==> src/rtl/riscv_div_pkg.sv <==
// Shared types and constants for the RV64M divider.
// Optional feature macro: RISCV_DIV_RADIX4_EN (two restoring steps per cycle).
package riscv_div_pkg;

   // Divider sequencing states
   typedef enum logic [1:0] {
      StIdle = 2'd0,
      StBusy = 2'd1,
      StDone = 2'd2
   } div_state_e;

   // Divide control encodings; bit 2 is the request, 3'b0xx means no request
   localparam logic [2:0] DivctrlNone = 3'b000;
   localparam logic [2:0] DivctrlDiv  = 3'b100;
   localparam logic [2:0] DivctrlDivu = 3'b101;
   localparam logic [2:0] DivctrlRem  = 3'b110;
   localparam logic [2:0] DivctrlRemu = 3'b111;

   // Restoring steps retired per BUSY cycle
   localparam int unsigned StepsR2 = 1;
   localparam int unsigned StepsR4 = 2;

   // Iteration counts (BUSY cycles) for the 64-bit and 32-bit word forms
   localparam int unsigned IterR2Dword = 64;
   localparam int unsigned IterR2Word  = 32;
   localparam int unsigned IterR4Dword = 32;
   localparam int unsigned IterR4Word  = 16;

endpackage

==> src/rtl/riscv_div_step.sv <==
// One combinational restoring divide step: shift {rem, quo} left by one,
// trial-subtract the divisor, keep the difference if non-negative and shift
// the resulting quotient bit into the quotient LSB.
module riscv_div_step #(
   parameter int unsigned width = 64
) (
   input  logic [width-1:0] rem_i,
   input  logic [width-1:0] quo_i,
   input  logic [width-1:0] dvsr_i,
   output logic [width-1:0] rem_o,
   output logic [width-1:0] quo_o
);

   logic [width:0]   shifted;
   logic [width+1:0] diff;
   logic             neg;

   // Trial subtraction; remainder stays below the divisor so width bits suffice
   always_comb begin
      shifted = {rem_i, quo_i[width-1]};
      diff    = {1'b0, shifted} - {2'b00, dvsr_i};
      neg     = diff[width+1];
      rem_o   = neg ? shifted[width-1:0] : diff[width-1:0];
      quo_o   = {quo_i[width-2:0], ~neg};
   end

endmodule

==> src/rtl/riscv_divider.sv <==
// Multi-cycle RV64M DIV/DIVU/REM/REMU (+W forms) unit for the execute stage.
// Restoring shift-subtract on operand magnitudes, signs fixed up at the end.
// Optional feature macro: RISCV_DIV_RADIX4_EN chains two steps per cycle.
module riscv_divider
   import riscv_div_pkg::*;
#(
   parameter int unsigned width = 64
) (
   input  logic             i_riscv_div_clk,
   input  logic             i_riscv_div_rst,
   input  logic [2:0]       i_riscv_div_divctrl,
   input  logic             i_riscv_div_word,
   input  logic [width-1:0] i_riscv_div_rs1data,
   input  logic [width-1:0] i_riscv_div_rs2data,
   input  logic             i_riscv_div_kill,
   output logic [width-1:0] o_riscv_div_result,
   output logic             o_riscv_div_valid,
   output logic             o_riscv_div_busy
);

`ifdef RISCV_DIV_RADIX4_EN
   localparam int unsigned StepsPerCycle = StepsR4;
   localparam int unsigned IterWord      = IterR4Word;
`else
   localparam int unsigned StepsPerCycle = StepsR2;
   localparam int unsigned IterWord      = IterR2Word;
`endif
   localparam int unsigned IterFull = width / StepsPerCycle;
   localparam int unsigned CntW     = $clog2(width + 1);

   // Sign-extend the low 32 bits of a value to the full width
   function automatic logic [width-1:0] wext(input logic [width-1:0] v);
      return {{(width-32){v[31]}}, v[31:0]};
   endfunction

   div_state_e       state_q, state_d;
   logic [CntW-1:0]  cnt_q, cnt_d;
   logic [width-1:0] acc_q, acc_d;     // partial remainder
   logic [width-1:0] quo_q, quo_d;     // dividend shifting out, quotient shifting in
   logic [width-1:0] dvsr_q, dvsr_d;
   logic [width-1:0] result_q, result_d;
   logic             is_rem_q, is_rem_d;
   logic             word_q, word_d;
   logic             neg_q_q, neg_q_d;
   logic             neg_r_q, neg_r_d;

   logic [width-1:0] step_rem, step_quo;

   // Accept-time decode
   logic             req, is_signed, is_rem;
   logic [width-1:0] op_a, op_b, mag_a, mag_b, min_val, spec_res;
   logic             a_neg, b_neg, div_zero, ovf;

   // Completion fix-up
   logic [width-1:0] q_fin, r_fin, res_fin;

   // Operand extension, magnitudes and special-case detection
   always_comb begin
      req       = i_riscv_div_divctrl[2];
      is_signed = (i_riscv_div_divctrl == DivctrlDiv) || (i_riscv_div_divctrl == DivctrlRem);
      is_rem    = (i_riscv_div_divctrl == DivctrlRem) || (i_riscv_div_divctrl == DivctrlRemu);
      if (i_riscv_div_word) begin
         op_a = is_signed ? wext(i_riscv_div_rs1data)
                          : {{(width-32){1'b0}}, i_riscv_div_rs1data[31:0]};
         op_b = is_signed ? wext(i_riscv_div_rs2data)
                          : {{(width-32){1'b0}}, i_riscv_div_rs2data[31:0]};
         min_val = {{(width-31){1'b1}}, 31'b0};
      end else begin
         op_a    = i_riscv_div_rs1data;
         op_b    = i_riscv_div_rs2data;
         min_val = {1'b1, {(width-1){1'b0}}};
      end
      // Word signed operands are already sign-extended, so the top bit is the sign
      a_neg    = is_signed & op_a[width-1];
      b_neg    = is_signed & op_b[width-1];
      mag_a    = a_neg ? -op_a : op_a;
      mag_b    = b_neg ? -op_b : op_b;
      div_zero = (op_b == '0);
      ovf      = is_signed && (op_a == min_val) && (op_b == '1);
      if (div_zero) begin
         spec_res = is_rem ? op_a : '1;
      end else begin
         spec_res = is_rem ? '0 : op_a;
      end
      if (i_riscv_div_word) begin
         spec_res = wext(spec_res);
      end
   end

`ifdef RISCV_DIV_RADIX4_EN
   logic [width-1:0] mid_rem, mid_quo;

   riscv_div_step #(.width(width)) u_step0 (
      .rem_i  (acc_q),
      .quo_i  (quo_q),
      .dvsr_i (dvsr_q),
      .rem_o  (mid_rem),
      .quo_o  (mid_quo)
   );

   riscv_div_step #(.width(width)) u_step1 (
      .rem_i  (mid_rem),
      .quo_i  (mid_quo),
      .dvsr_i (dvsr_q),
      .rem_o  (step_rem),
      .quo_o  (step_quo)
   );
`else
   riscv_div_step #(.width(width)) u_step0 (
      .rem_i  (acc_q),
      .quo_i  (quo_q),
      .dvsr_i (dvsr_q),
      .rem_o  (step_rem),
      .quo_o  (step_quo)
   );
`endif

   // Sign fix-up of the last step's output; word quotient sits in the low 32 bits
   always_comb begin
      q_fin   = neg_q_q ? -step_quo : step_quo;
      r_fin   = neg_r_q ? -step_rem : step_rem;
      res_fin = is_rem_q ? r_fin : q_fin;
      if (word_q) begin
         res_fin = wext(res_fin);
      end
   end

   // Next-state, datapath updates, busy and valid
   always_comb begin
      state_d          = state_q;
      cnt_d            = cnt_q;
      acc_d            = acc_q;
      quo_d            = quo_q;
      dvsr_d           = dvsr_q;
      result_d         = result_q;
      is_rem_d         = is_rem_q;
      word_d           = word_q;
      neg_q_d          = neg_q_q;
      neg_r_d          = neg_r_q;
      o_riscv_div_busy  = 1'b0;
      o_riscv_div_valid = 1'b0;

      unique case (state_q)
         StIdle: begin
            if (req) begin
               o_riscv_div_busy = 1'b1;
               is_rem_d = is_rem;
               word_d   = i_riscv_div_word;
               neg_q_d  = a_neg ^ b_neg;
               neg_r_d  = a_neg;
               if (div_zero || ovf) begin
                  result_d = spec_res;
                  state_d  = StDone;
               end else begin
                  acc_d   = '0;
                  dvsr_d  = mag_b;
                  // Word dividend is parked at the top so it shifts out first
                  quo_d   = i_riscv_div_word ? {mag_a[31:0], {(width-32){1'b0}}} : mag_a;
                  cnt_d   = i_riscv_div_word ? CntW'(IterWord) : CntW'(IterFull);
                  state_d = StBusy;
               end
            end
         end
         StBusy: begin
            o_riscv_div_busy = 1'b1;
            acc_d = step_rem;
            quo_d = step_quo;
            cnt_d = cnt_q - 1'b1;
            if (cnt_q == CntW'(1)) begin
               result_d = res_fin;
               state_d  = StDone;
            end
         end
         StDone: begin
            o_riscv_div_valid = 1'b1;
            cnt_d   = '0;
            state_d = StIdle;
         end
         default: begin
            state_d = StIdle;
         end
      endcase

      // Flush overrides everything: no accept, no completion, no strobe
      if (i_riscv_div_kill) begin
         state_d           = StIdle;
         cnt_d             = '0;
         acc_d             = acc_q;
         quo_d             = quo_q;
         dvsr_d            = dvsr_q;
         result_d          = result_q;
         is_rem_d          = is_rem_q;
         word_d            = word_q;
         neg_q_d           = neg_q_q;
         neg_r_d           = neg_r_q;
         o_riscv_div_busy  = 1'b0;
         o_riscv_div_valid = 1'b0;
      end
   end

   // State and datapath registers
   always_ff @(posedge i_riscv_div_clk or negedge i_riscv_div_rst) begin
      if (!i_riscv_div_rst) begin
         state_q  <= StIdle;
         cnt_q    <= '0;
         acc_q    <= '0;
         quo_q    <= '0;
         dvsr_q   <= '0;
         result_q <= '0;
         is_rem_q <= 1'b0;
         word_q   <= 1'b0;
         neg_q_q  <= 1'b0;
         neg_r_q  <= 1'b0;
      end else begin
         state_q  <= state_d;
         cnt_q    <= cnt_d;
         acc_q    <= acc_d;
         quo_q    <= quo_d;
         dvsr_q   <= dvsr_d;
         result_q <= result_d;
         is_rem_q <= is_rem_d;
         word_q   <= word_d;
         neg_q_q  <= neg_q_d;
         neg_r_q  <= neg_r_d;
      end
   end

   assign o_riscv_div_result = result_q;

endmodule
==> config.mk <==
export PLATFORM = asap7
export DESIGN_NAME = riscv_divider
export DESIGN_NICKNAME = d
export VERILOG_FILES = /design/src/rtl/riscv_div_pkg.sv /design/src/rtl/riscv_div_step.sv /design/src/rtl/riscv_divider.sv
export SDC_FILE = /design/constraint.sdc
export NUM_CORES = 1
export LEC_CHECK = 0
export ABC_AREA = 1
export BUFFER_PORTS_ARGS = -buffer_cell BUFx2_ASAP7_75t_R
export CORE_UTILIZATION = 64
export CORNER = BC
export DETAILED_ROUTE_END_ITERATION = 10
export PLACE_DENSITY = 0.85
export SETUP_SLACK_MARGIN = 50.0
export SLEW_MARGIN = 20
export SYNTH_ARGS = -nofsm -noshare
export SYNTH_HDL_FRONTEND = slang
export SYNTH_HIERARCHICAL = 1
export SYNTH_MINIMUM_KEEP_SIZE = 0
export SYNTH_SLANG_ARGS = --single-unit
==> constraint.sdc <==
# times in ps, capacitances in fF
create_clock -name i_riscv_div_clk -period 631 [get_ports i_riscv_div_clk]
set_input_delay 31.55 -clock i_riscv_div_clk [delete_from_list [all_inputs] [get_ports i_riscv_div_clk]]
set_output_delay 31.55 -clock i_riscv_div_clk [all_outputs]
set_load 5 [all_outputs]
After elaboration in Yosys (flattened, before gate mapping)

Cells that the tools add are included.
W data, S select, Z words.

Flip-flop bits (word level): 269
Latch bits: 0
Bits in writable memories: 0
Memory bits (read-only): 0
Output and inout bits: 66
Word-level logic and storage cells: 94
Memories: 0

$add $sub $neg: 6
Multipliers: 0
Div/mod/pow operators: 0
$lt $le $gt $ge: 0
Equal/unequal tests: 15
Shifts and indexed selects: 0
Mux-type cells: 42
Bitwise gates (word level): 6
Reduce and logical (&&, ||, !) cells: 15

Operators by type and width:

| kind                   | count |
|---|---|
| $mux W64               | 23 |
| $pmux W64 S2           | 3 |
| $neg A64 Y64           | 4 |
| $sub A65 B64 Y66       | 1 |
| $eq A64 B64 Y1         | 1 |
| $eq A64 B64 Y1 const B | 1 |
| $logic_not A64 Y1      | 1 |
| $mux W63               | 1 |
| $mux W7                | 4 |
| $pmux W7 S3            | 1 |
| $eq A3 B3 Y1 const B   | 3 |
| $ne A3 B3 Y1 const B   | 3 |
| $mux W2                | 4 |
| $ne A2 B2 Y1 const B   | 4 |
| $reduce_and A4 Y1      | 2 |
| $eq A7 B1 Y1 const B   | 1 |
| $sub A7 B1 Y7 const B  | 1 |
| $reduce_and A3 Y1      | 2 |
| $reduce_and A5 Y1      | 1 |
| $mux W1                | 4 |
| $pmux W2 S2            | 1 |
| $reduce_bool A4 Y1     | 1 |
| $logic_or A1 B1 Y1     | 3 |
| $not A1 Y1             | 3 |
| 9 further kinds        | 11 |

Depth between registers and ports, before layout

Gate-level depths: netlist of run 1.

Depth after elaboration: 12
Mapped depth: 30
Depth with buffers taken out: 28

Cells and area by module

The synthesis of run 1 kept the hierarchy.

Modules (own cells, without submodules):

| module         | times used | cells each | area an instance (µm²) | seq. area each (µm²) |
|---|---|---|---|---|
| riscv_divider  | 1          | 3,722      | 416.244                | 101.973 |
| riscv_div_step | 1          | 1,332      | 133.276                | 0.000 |

Worst setup path before layout of run 1

OpenSTA, ideal clock, no wires.

Path type: register to register
Start point: register dvsr_q[11]
End point: register result_q[49], in the netlist o_riscv_div_result[49]
Library setup time: 15.2 ps
Data arrival time: 485.8 ps
Data required time: 615.8 ps
Slack: 130.1 ps
Stages on the path, launching flop included: 26
Clock period less this slack: 500.9 ps
Cells stage by stage: DFFASRHQNx1 > INVx1 > XNOR2x2 > NAND2x1 > NOR2x1 > AND2x2 > INVx1 > OAI21x1 > AOI21x1 > OAI21x1 > BUFx12f > BUFx4f > OAI21x1 > NOR2x1 > NAND2x1 > NOR2x1 > NAND2x1 > NOR2x1 > AOI21x1 > OAI21x1 > AOI21x1 > OAI21x1 > BUFx2 > NAND2x1 > AOI21x1 > OAI21x1

Word-level cells in the longest chain between the ends: 8

RTL lines:

| item                   | RTL line             | RTL |
|---|---|---|
| start, declared        | riscv_divider.sv:40  | `logic [width-1:0] dvsr_q, dvsr_d;` |
| start signal, assigned | riscv_divider.sv:219 | `dvsr_q <= dvsr_d;` |
| $sub A65 B64 Y66       | riscv_div_step.sv:21 | `diff = {1'b0, shifted} - {2'b00, dvsr_i};` |
| $mux W64               | riscv_div_step.sv:23 | `rem_o = neg ? shifted[width-1:0] : diff[width-1:0];` |
| named net step_rem[0]  | riscv_divider.sv:47  | `logic [width-1:0] step_rem, step_quo;` |
| $neg A64 Y64           | riscv_divider.sv:121 | `r_fin = neg_r_q ? -step_rem : step_rem;` |
| $mux W64               | riscv_divider.sv:121 |  |
| $mux W64               | riscv_divider.sv:122 | `res_fin = is_rem_q ? r_fin : q_fin;` |
| $mux W64               | riscv_divider.sv:123 | `if (word_q) begin` |
| $mux W64               | riscv_divider.sv:169 | `if (cnt_q == CntW'(1)) begin` |
| $pmux W64 S2           | riscv_divider.sv:143 | `unique case (state_q)` |
| end signal, assigned   | riscv_divider.sv:220 | `result_q <= result_d;` |
| end, declared          | riscv_divider.sv:41  | `logic [width-1:0] result_q, result_d;` |

The timed path passes the listed nets, and every way through them passes these cells. The select of a mux whose other input is x is not followed.
A chain may end at the register's enable or synchronous reset.

Final worst setup path of run 1

Start point: register dvsr_q[23]
End point: register result_q[59], in the netlist o_riscv_div_result[59]

Word-level cells in the longest chain between the ends: 8

RTL lines:

| item                  | RTL line             | RTL |
|---|---|---|
| $sub A65 B64 Y66      | riscv_div_step.sv:21 |  |
| $not A1 Y1            | riscv_div_step.sv:24 | `quo_o = {quo_i[width-2:0], ~neg};` |
| named net step_quo[0] | riscv_divider.sv:47  |  |
| $neg A64 Y64          | riscv_divider.sv:120 | `q_fin = neg_q_q ? -step_quo : step_quo;` |
| $mux W64              | riscv_divider.sv:120 |  |
| $mux W64              | riscv_divider.sv:122 |  |
| $mux W64              | riscv_divider.sv:123 |  |
| $mux W64              | riscv_divider.sv:169 |  |
| $pmux W64 S2          | riscv_divider.sv:143 |  |

The timed path passes the listed nets, and every way through them passes these cells. The select of a mux whose other input is x is not followed.

==> impl_metrics.py, run 1 <==
metrics = {
    "logic_synthesis": {
        "syn-instance-count": 5054,
        "synthesis.area_um2": 550,
        "synth_xor_area_share_pct": 7.60,
        "syn_avg_cell_area_um2": 0.109,
        "ys.flop_type": "DFFASRHQNx1",
        "synth_comb_area_leader": "simple AND/OR/NAND/NOR gates",
        "ys_types": 42,
        "async_flop_share_pct": 100,
        "yosysSeqAreaShare_pct": 18.6,
        "synth-compound-area-share_pct": 27.4,
        "yosys_warnings": 33,
        "ys_seq_elements": 269,
        "yosys.area_share.adder_pct": 0.968,
        "yosys.area_share.simple_pct": 34.8,
    },
    "layout": {
        "multi_input_area_um2": 389,
        "diodes": 0,
        "postLayoutCellArea_um2": 575,
        "stdcell_count": 5621,
        "regArea_um2": 102,
        "layout_common_cells": "INVx1, NOR2x1, NAND2x1, OAI21x1, AO21x1",
        "drive_gt1_share_pct": 21.2,
        "nNetsFinal": 5475,
        "fillers": 4569,
        "syn_to_final_growth_pct": 4.66,
        "mostFrequentLayoutCell": "INVx1",
    },
    "sta": {
        "worst_slew_pin_slew_ps": 249,
        "finalMaxSlewViolations": 0,
        "fin_skew_ps": 10.1,
        "hold_viol_final": 0,
        "fmax_ghz": 1.77,
        "setup_tns_ps": 0,
        "period_share_pct": 89.5,
        "relSlewSlack_pct": 22.3,
        "min_period_ps": 565,
        "setup_violations": 0,
        "setup_ws_ps": 66.4,
        "rsz0062_at_grt": "no",
    },
    "routing": {
        "drtIter0Drc": 929,
        "ant_nets": 0,
        "m2Wirelength_um": 4620,
        "vias_per_cell": 7.94,
        "drt_first_pass_iters": 6,
        "wirelength_um": 15000,
        "m4_length_um": 3430,
        "dr_wl_m3_um": 6550,
        "drc": 0,
        "wl_per_cell_um": 2.67,
        "via_count": 44600,
    },
    "power_and_ir_drop": {
        "total_power_mw": 4.00,
        "powerDensity_mw_per_mm2": 6950,
        "leakage_nw": 358,
        "ir_drop_uv": 3510,
    },
    "critical_path": {
        "cp.arrival_ps": 618,
        "crit_required_ps": 685,
        "crit_fanout": 32,
        "crit_top_cell": "OAI21x1",
        "reg2reg_from": "dvsr_q[23]",
        "endpoint_kind": "flip-flop",
        "slowest_delay_ps": 48,
        "worst_path_max_delay_cell": "DFFASRHQNx1",
        "path_depth": 24,
        "critical_path.top_delay_family": "simple AND/OR/NAND/NOR gates",
        "critical_path_class": "reg2reg",
        "rr_endpoint": "o_riscv_div_result[59]",
        "startpoint_type": "flip-flop",
        "cp_cell_sequence": "INVx1 -> XOR2x2 -> NOR2x2 -> NAND2x2 -> NOR2x1 -> NAND2x1 -> INVx1 -> AOI21x1 -> OAI21x1 -> BUFx6f -> OAI21x1 -> NOR2x1 -> NAND2x1 -> NOR2x1 -> NAND2x1 -> NOR2x1 -> AOI21x1 -> OAI21x1 -> AOI21x1 -> OAI21x1 -> BUFx3 -> NAND2x2 -> AOI21x1 -> OAI21x1",
        "worst-path-buf-inv": 4,
        "rrSetupSlack_ps": 66,
        "reg2regPathDepth": 24,
    },
    "clock_tree": {
        "cts-root-buf": "BUFx8",
        "clk_path_buf_depth": 3,
        "insertion_delay_ps": 73,
        "htreeDepth": 1,
        "clkTransAtPathRegs_ps": 18,
        "cts_buffers": 17,
        "cts_sinks": 269,
        "cts_tree": "built",
    },
    "global_route": {
        "first_global_vias": 38200,
        "grt_overflow": 0,
        "grt_max_degree": 150,
        "track_usage_pct": 18.1,
        "grt_pass1_wl_um": 22000,
    },
    "worst_hold_path": {
        "min-delay-start": "i_riscv_div_rs1data[48]",
        "hold_path_class": "in2reg",
        "hold-path-endpoint": "quo_q[48]",
        "holdPathStages": 5,
    },
    "die": {
        "row_count": 108,
        "core-area_um2": 853,
        "fp.dieH_um": 31.3,
        "fp.dieW_um": 31.3,
        "dieArea_um2": 980,
        "io_pins": 201,
        "start_util_pct": 64.4,
    },
    "placed_design": {
        "dpl_worst_slack_ps": 78.5,
        "gp_congestion": 0.677,
        "dp_hpwl_um": 12300,
        "io_buffer_count": 200,
        "place_area_um2": 564,
        "dp_cells": 5541,
    },
    "flow_run": {
        "maxCapViolations": 0,
    },
    "status": {
        "status": "finished clean",
    },
}
Yosys cell counts, types with 24 or more instances:
cell | n | area [um2]
XOR2x2 | 187 | 30.0
AO21x1 | 414 | 36.2
INVx1 | 753 | 32.9
NAND2x2 | 34 | 4.96
BUFx2 | 243 | 17.7
OR4x1 | 37 | 3.78
OAI21x1 | 456 | 53.2
NOR2x1 | 646 | 56.5
OA21x2 | 81 | 8.27
AND2x2 | 293 | 25.6
NAND2x1 | 634 | 55.5
AOI211x1 | 35 | 6.12
AND3x1 | 184 | 16.1
NAND3x1 | 77 | 12.3
MAJx2 | 39 | 5.12
AOI21x1 | 345 | 40.2
XNOR2x2 | 67 | 10.7
NOR2x2 | 54 | 7.87
AND4x1 | 24 | 2.45
DFFASRHQNx1 | 269 | 102
report_power, final:
group / leakage (nW) / switching, mW / total (mW) / internal (mW)
registers: 29.5 / 0.0874 / 0.841 / 0.754
logic: 322 / 1.65 / 2.63 / 0.971
clock network: 6.46 / 0.261 / 0.531 / 0.271
cell families (layout without fill, tap and decap cells):
group | after synthesis | in the layout
flip-flops | 269 | 269
other | 1 | 269
AND/OR/NAND/NOR | 2037 | 2037
buffers and inverters | 1069 | 1097
adder cells (fa/ha/maj) | 40 | 40
XOR/XNOR | 260 | 260
AO/OA/AOI/OAI | 1378 | 1378
how the worst max path moves through the flow:
| stage | startpoint | to | slack, ps |
|---|---|---|---|
| 3_3_place_gp | dvsr_q[11] | o_riscv_div_result[49] | 87 |
| 2_1_floorplan | dvsr_q[11] | o_riscv_div_result[49] | 130 |
| 5_1_grt | dvsr_q[23] | o_riscv_div_result[59] | 52 |
| 3_5_place_dp | dvsr_q[11] | o_riscv_div_result[56] | 79 |
| 4_1_cts | dvsr_q[2] | o_riscv_div_result[59] | 71 |
| 6_report | dvsr_q[23] | o_riscv_div_result[59] | 66 |
flip-flops by register name, indices dropped and copies added (netlist names):
| register | count |
|---|---|
| dvsr_q | 64 |
| acc_q | 64 |
| o_riscv_div_result | 64 |
| is_rem_q | 1 |
| neg_r_q | 1 |
| neg_q_q | 1 |
| state_q | 2 |
| word_q | 1 |
| quo_q | 64 |
| cnt_q | 7 |
worst min-delay path, stage by stage:
cell	delay, ps
BUFx2	10
BUFx2	11
INVx1	10
AOI211x1	18
OAI21x1	7
final cells by class:
type	count	share of cell area [%]
sequential	269	17.7
multi-input combinational	3715	67.6
tap	271	1.37
inverter	773	5.95
clock inverter	9	0.223
tie	269	2.05
timing repair buffer	294	4.03
clock buffer	21	1.01
metrics by stage:
step           utilization (%)  hold WS [ps]
3_3_place_gp              66.1          40.3
6_report                  67.4          3.29
3_5_place_dp              66.1          40.8
2_1_floorplan                -          14.6
5_1_grt                   67.4          2.57
4_1_cts                   67.3         0.106
routing by layer:
| metal | up-vias | global-route usage (%) | share of wire [%] |
|---|---|---|---|
| M1 | 16300 | - | - |
| M2 | 23600 | 42.5 | 31 |
| M3 | 4338 | 32.9 | 44 |
| M4 | 337 | 11.4 | 23 |
| M5 | 28 | 2.77 | 2.5 |
| M6 | 0 | 0 | 0.24 |
| M7 | - | 0 | 0 |
timing repair:
item | 4_1_cts | 5_1_grt
hold endpoints to repair | 113 | 0
setup endpoints to repair | 0 | 4
setup buffers | 0 | 0
gates resized for setup | 0 | 1
hold buffers | 49 | 0
No activity file was read; power rests on OpenSTA's default activity.
==> run 2: changes to the inputs <==
--- a/config.mk
+++ b/config.mk
@@ -5,12 +5,11 @@
 export SDC_FILE = /design/constraint.sdc
 export NUM_CORES = 1
 export LEC_CHECK = 0
-export ABC_AREA = 1
 export BUFFER_PORTS_ARGS = -buffer_cell BUFx2_ASAP7_75t_R
-export CORE_UTILIZATION = 64
+export CORE_UTILIZATION = 63
 export CORNER = BC
 export DETAILED_ROUTE_END_ITERATION = 10
-export PLACE_DENSITY = 0.85
+export PLACE_DENSITY = 0.84
 export SETUP_SLACK_MARGIN = 50.0
 export SLEW_MARGIN = 20
 export SYNTH_ARGS = -nofsm -noshare
==> run 2 against run 1 <==
Effect of this change: flip-flop and latch count unchanged; combinational power is 15% lower; largest power group unchanged; utilization rose by 0.35 points; non-clock buffer count up 2.
==> impl_metrics.py, run 2 <==
metrics = {
    "critical_path": {
        "crit_required_ps": 686,
        "cp_cell_sequence": "INVx2 -> XNOR2x2 -> AND4x1 -> OA31x2 -> OR4x1 -> NAND2x1 -> AO21x2 -> OA21x2 -> OAI21x1 -> AOI21x1 -> BUFx6f -> INVx4 -> BUFx12f -> AND2x2 -> XNOR2x1 -> OR4x1 -> OR5x1 -> OR4x1 -> OA21x2 -> XOR2x2 -> AND2x2 -> OA21x2 -> OA31x2",
        "slowest_delay_ps": 43,
        "crit_fanout": 25,
        "worst_path_max_delay_cell": "DFFASRHQNx1",
        "endpoint_kind": "flip-flop",
        "startpoint_type": "flip-flop",
        "cp.arrival_ps": 635,
        "critical_path_class": "reg2reg",
    },
    "layout": {
        "drive_gt1_share_pct": 40.3,
        "stdcell_count": 4253,
        "syn_to_final_growth_pct": 6.24,
        "nNetsFinal": 4132,
        "diodes": 0,
        "mostFrequentLayoutCell": "AO21x1",
        "layout_common_cells": "AO21x1, INVx1, OA21x2, DFFASRHQNx1, TIEHIx1",
    },
    "die": {
        "fp.dieH_um": 28.7,
        "start_util_pct": 63.8,
        "io_pins": 201,
        "core-area_um2": 704,
        "row_count": 98,
        "dieArea_um2": 824,
        "fp.dieW_um": 28.7,
    },
    "clock_tree": {
        "cts_buffers": 17,
        "clk_path_buf_depth": 3,
        "cts-root-buf": "BUFx8",
        "clkTransAtPathRegs_ps": 13,
        "insertion_delay_ps": 74,
        "cts_sinks": 269,
        "cts_tree": "built",
        "htreeDepth": 1,
    },
    "logic_synthesis": {
        "syn_avg_cell_area_um2": 0.121,
        "synth.area.top_cells": "DFFASRHQNx1, XNOR2x2, AO21x1",
        "yosys.area.top_type": "DFFASRHQNx1",
        "yosysMostFrequentCell": "AO21x1",
        "syn-instance-count": 3697,
        "ys_types": 48,
        "netlist.area_leader.share_pct": 22.7,
        "synth_comb_area_leader": "compound AO/OA/AOI/OAI gates",
        "ys_top_cells_by_count": "AO21x1, INVx1, OA21x2",
        "ys.flop_type": "DFFASRHQNx1",
        "yosysSeqAreaShare_pct": 22.7,
        "yosys_warnings": 33,
        "yosys.area_share.adder_pct": 2.00,
        "synth_xor_area_share_pct": 14.0,
        "yosys.area_share.simple_pct": 24.5,
        "async_flop_share_pct": 100,
        "synthesis.area_um2": 449,
        "synth-compound-area-share_pct": 28.0,
        "ys_seq_elements": 269,
    },
    "sta": {
        "worst_slew_pin_slew_ps": 271,
        "hold_viol_final": 0,
        "finalMaxSlewViolations": 0,
        "fin_skew_ps": 11.9,
        "min_period_ps": 580,
        "fmax_ghz": 1.72,
        "setup_ws_ps": 51.0,
        "rsz0062_at_grt": "no",
        "setup_violations": 0,
        "relSlewSlack_pct": 15.2,
        "setup_tns_ps": 0,
        "period_share_pct": 91.9,
    },
    "worst_hold_path": {
        "hold_path_class": "in2reg",
    },
    "routing": {
        "topRoutingLayerUsed": "M7",
        "drtIter0Drc": 1386,
        "dr_wl_m3_um": 5750,
        "vias_per_cell": 9.03,
        "wirelength_um": 13200,
        "wl_per_cell_um": 3.10,
        "drc": 0,
        "m2Wirelength_um": 3840,
        "m4_length_um": 3040,
        "ant_nets": 0,
        "via_count": 38400,
        "drt_first_pass_iters": 6,
    },
    "global_route": {
        "grt_max_degree": 119,
        "grt_pass1_wl_um": 18800,
        "grt_overflow": 0,
        "first_global_vias": 31700,
        "track_usage_pct": 18.2,
    },
    "power_and_ir_drop": {
        "leakage_nw": 314,
        "ir_drop_uv": 6120,
        "powerDensity_mw_per_mm2": 7660,
        "total_power_mw": 3.65,
    },
    "placed_design": {
        "io_buffer_count": 200,
        "dp_hpwl_um": 10300,
        "dp_cells": 4159,
        "dpl_worst_slack_ps": 32.6,
        "gp_congestion": 0.702,
    },
    "flow_run": {
        "maxCapViolations": 0,
    },
    "status": {
        "status": "finished clean",
    },
}
-- run 2: changes by cell type in the layout (fill, tap and decap cells not counted), moves of 196 or more --
| cell | delta |
|---|---|
| AOI21x1 | -296 |
| INVx1 | -373 |
| NAND2x1 | -482 |
| NOR2x1 | -590 |
| OA21x2 | +196 |
| OAI21x1 | -409 |
-- run 2: critical path, delay by kind of cell (launching register included) --
kind                   cells  cell delay (ps)
AO/OA/AOI/OAI              8              147
flip-flops                 1               43
AND/OR/NAND/NOR            8              208
XOR/XNOR                   3               81
buffers and inverters      4               64
-- run 2: where the power goes --
part	internal (mW)	switching, mW
logic	1.01	1.21
clock network	0.252	0.264
registers	0.830	0.0817
-- run 2: path summary, 6_finish.rpt --
kind / from / endpoint / slack (ps) / depth (start not counted)
max in group asynchronous: i_riscv_div_rst / o_riscv_div_result[49] / 501 / 6
worst min-delay path: i_riscv_div_rs2data[57] / dvsr_q[57] / 4 / 4
worst min register to register: quo_q[57] / quo_q[57] / 39 / 1
worst max register to register: dvsr_q[5] / o_riscv_div_result[62] / 51 / 23
worst max-delay path: dvsr_q[5] / o_riscv_div_result[62] / 51 / 23
min in group asynchronous: i_riscv_div_rst / neg_q_q / 5 / 5
-- run 2: area by class of cell --
| class | instances | area [um2] |
|---|---|---|
| fill | 3836 | 227 |
| timing repair buffer | 296 | 23.9 |
| clock buffer | 19 | 5.32 |
| multi-input combinational | 2751 | 308 |
| tie | 269 | 11.8 |
| inverter | 390 | 17.3 |
| sequential | 269 | 102 |
| timing repair inverter | 2 | 0.131 |
| clock inverter | 11 | 1.74 |
| tap | 246 | 7.17 |
-- run 2: routing by layer --
layer  up-vias  global-route usage, %
M4         450                   11.0
M1       13200                      -
M7           -                  0.304
M5          36                   4.03
M3        4477                   32.8
M2       20200                   42.1
M6           8                  0.530
-- run 2: cells by family (layout without fill, tap and decap cells) --
logic type | after synthesis | in the layout
AOI/OAI and AO/OA | 1116 | 1116
other | 1 | 269
xor gates and xnor gates | 388 | 388
buffers and inverters | 676 | 718
and+or+nand+nor | 1179 | 1179
DFF | 269 | 269
adders and majority gates | 68 | 68
-- run 2: through the flow --
stage | util (%) | area, um2 | hold WS [ps]
5_1_grt | 67.7 | 477 | 1.56
4_1_cts | 67.4 | 475 | 0.349
3_3_place_gp | 65.8 | 464 | 38.2
3_5_place_dp | 65.8 | 464 | 39.0
6_report | 67.7 | 477 | 3.70
2_1_floorplan | - | 461 | 14.6
-- run 2: repair_timing --
| item | CTS | global route |
|---|---|---|
| pin swaps | 1 | 3 |
| setup buffers | 2 | 8 |
| resized for setup | 9 | 14 |
| gates cloned | 0 | 2 |
| hold endpoints to repair | 109 | 1 |
| endpoints found under the setup margin | 31 | 32 |
| hold buffers | 48 | 1 |
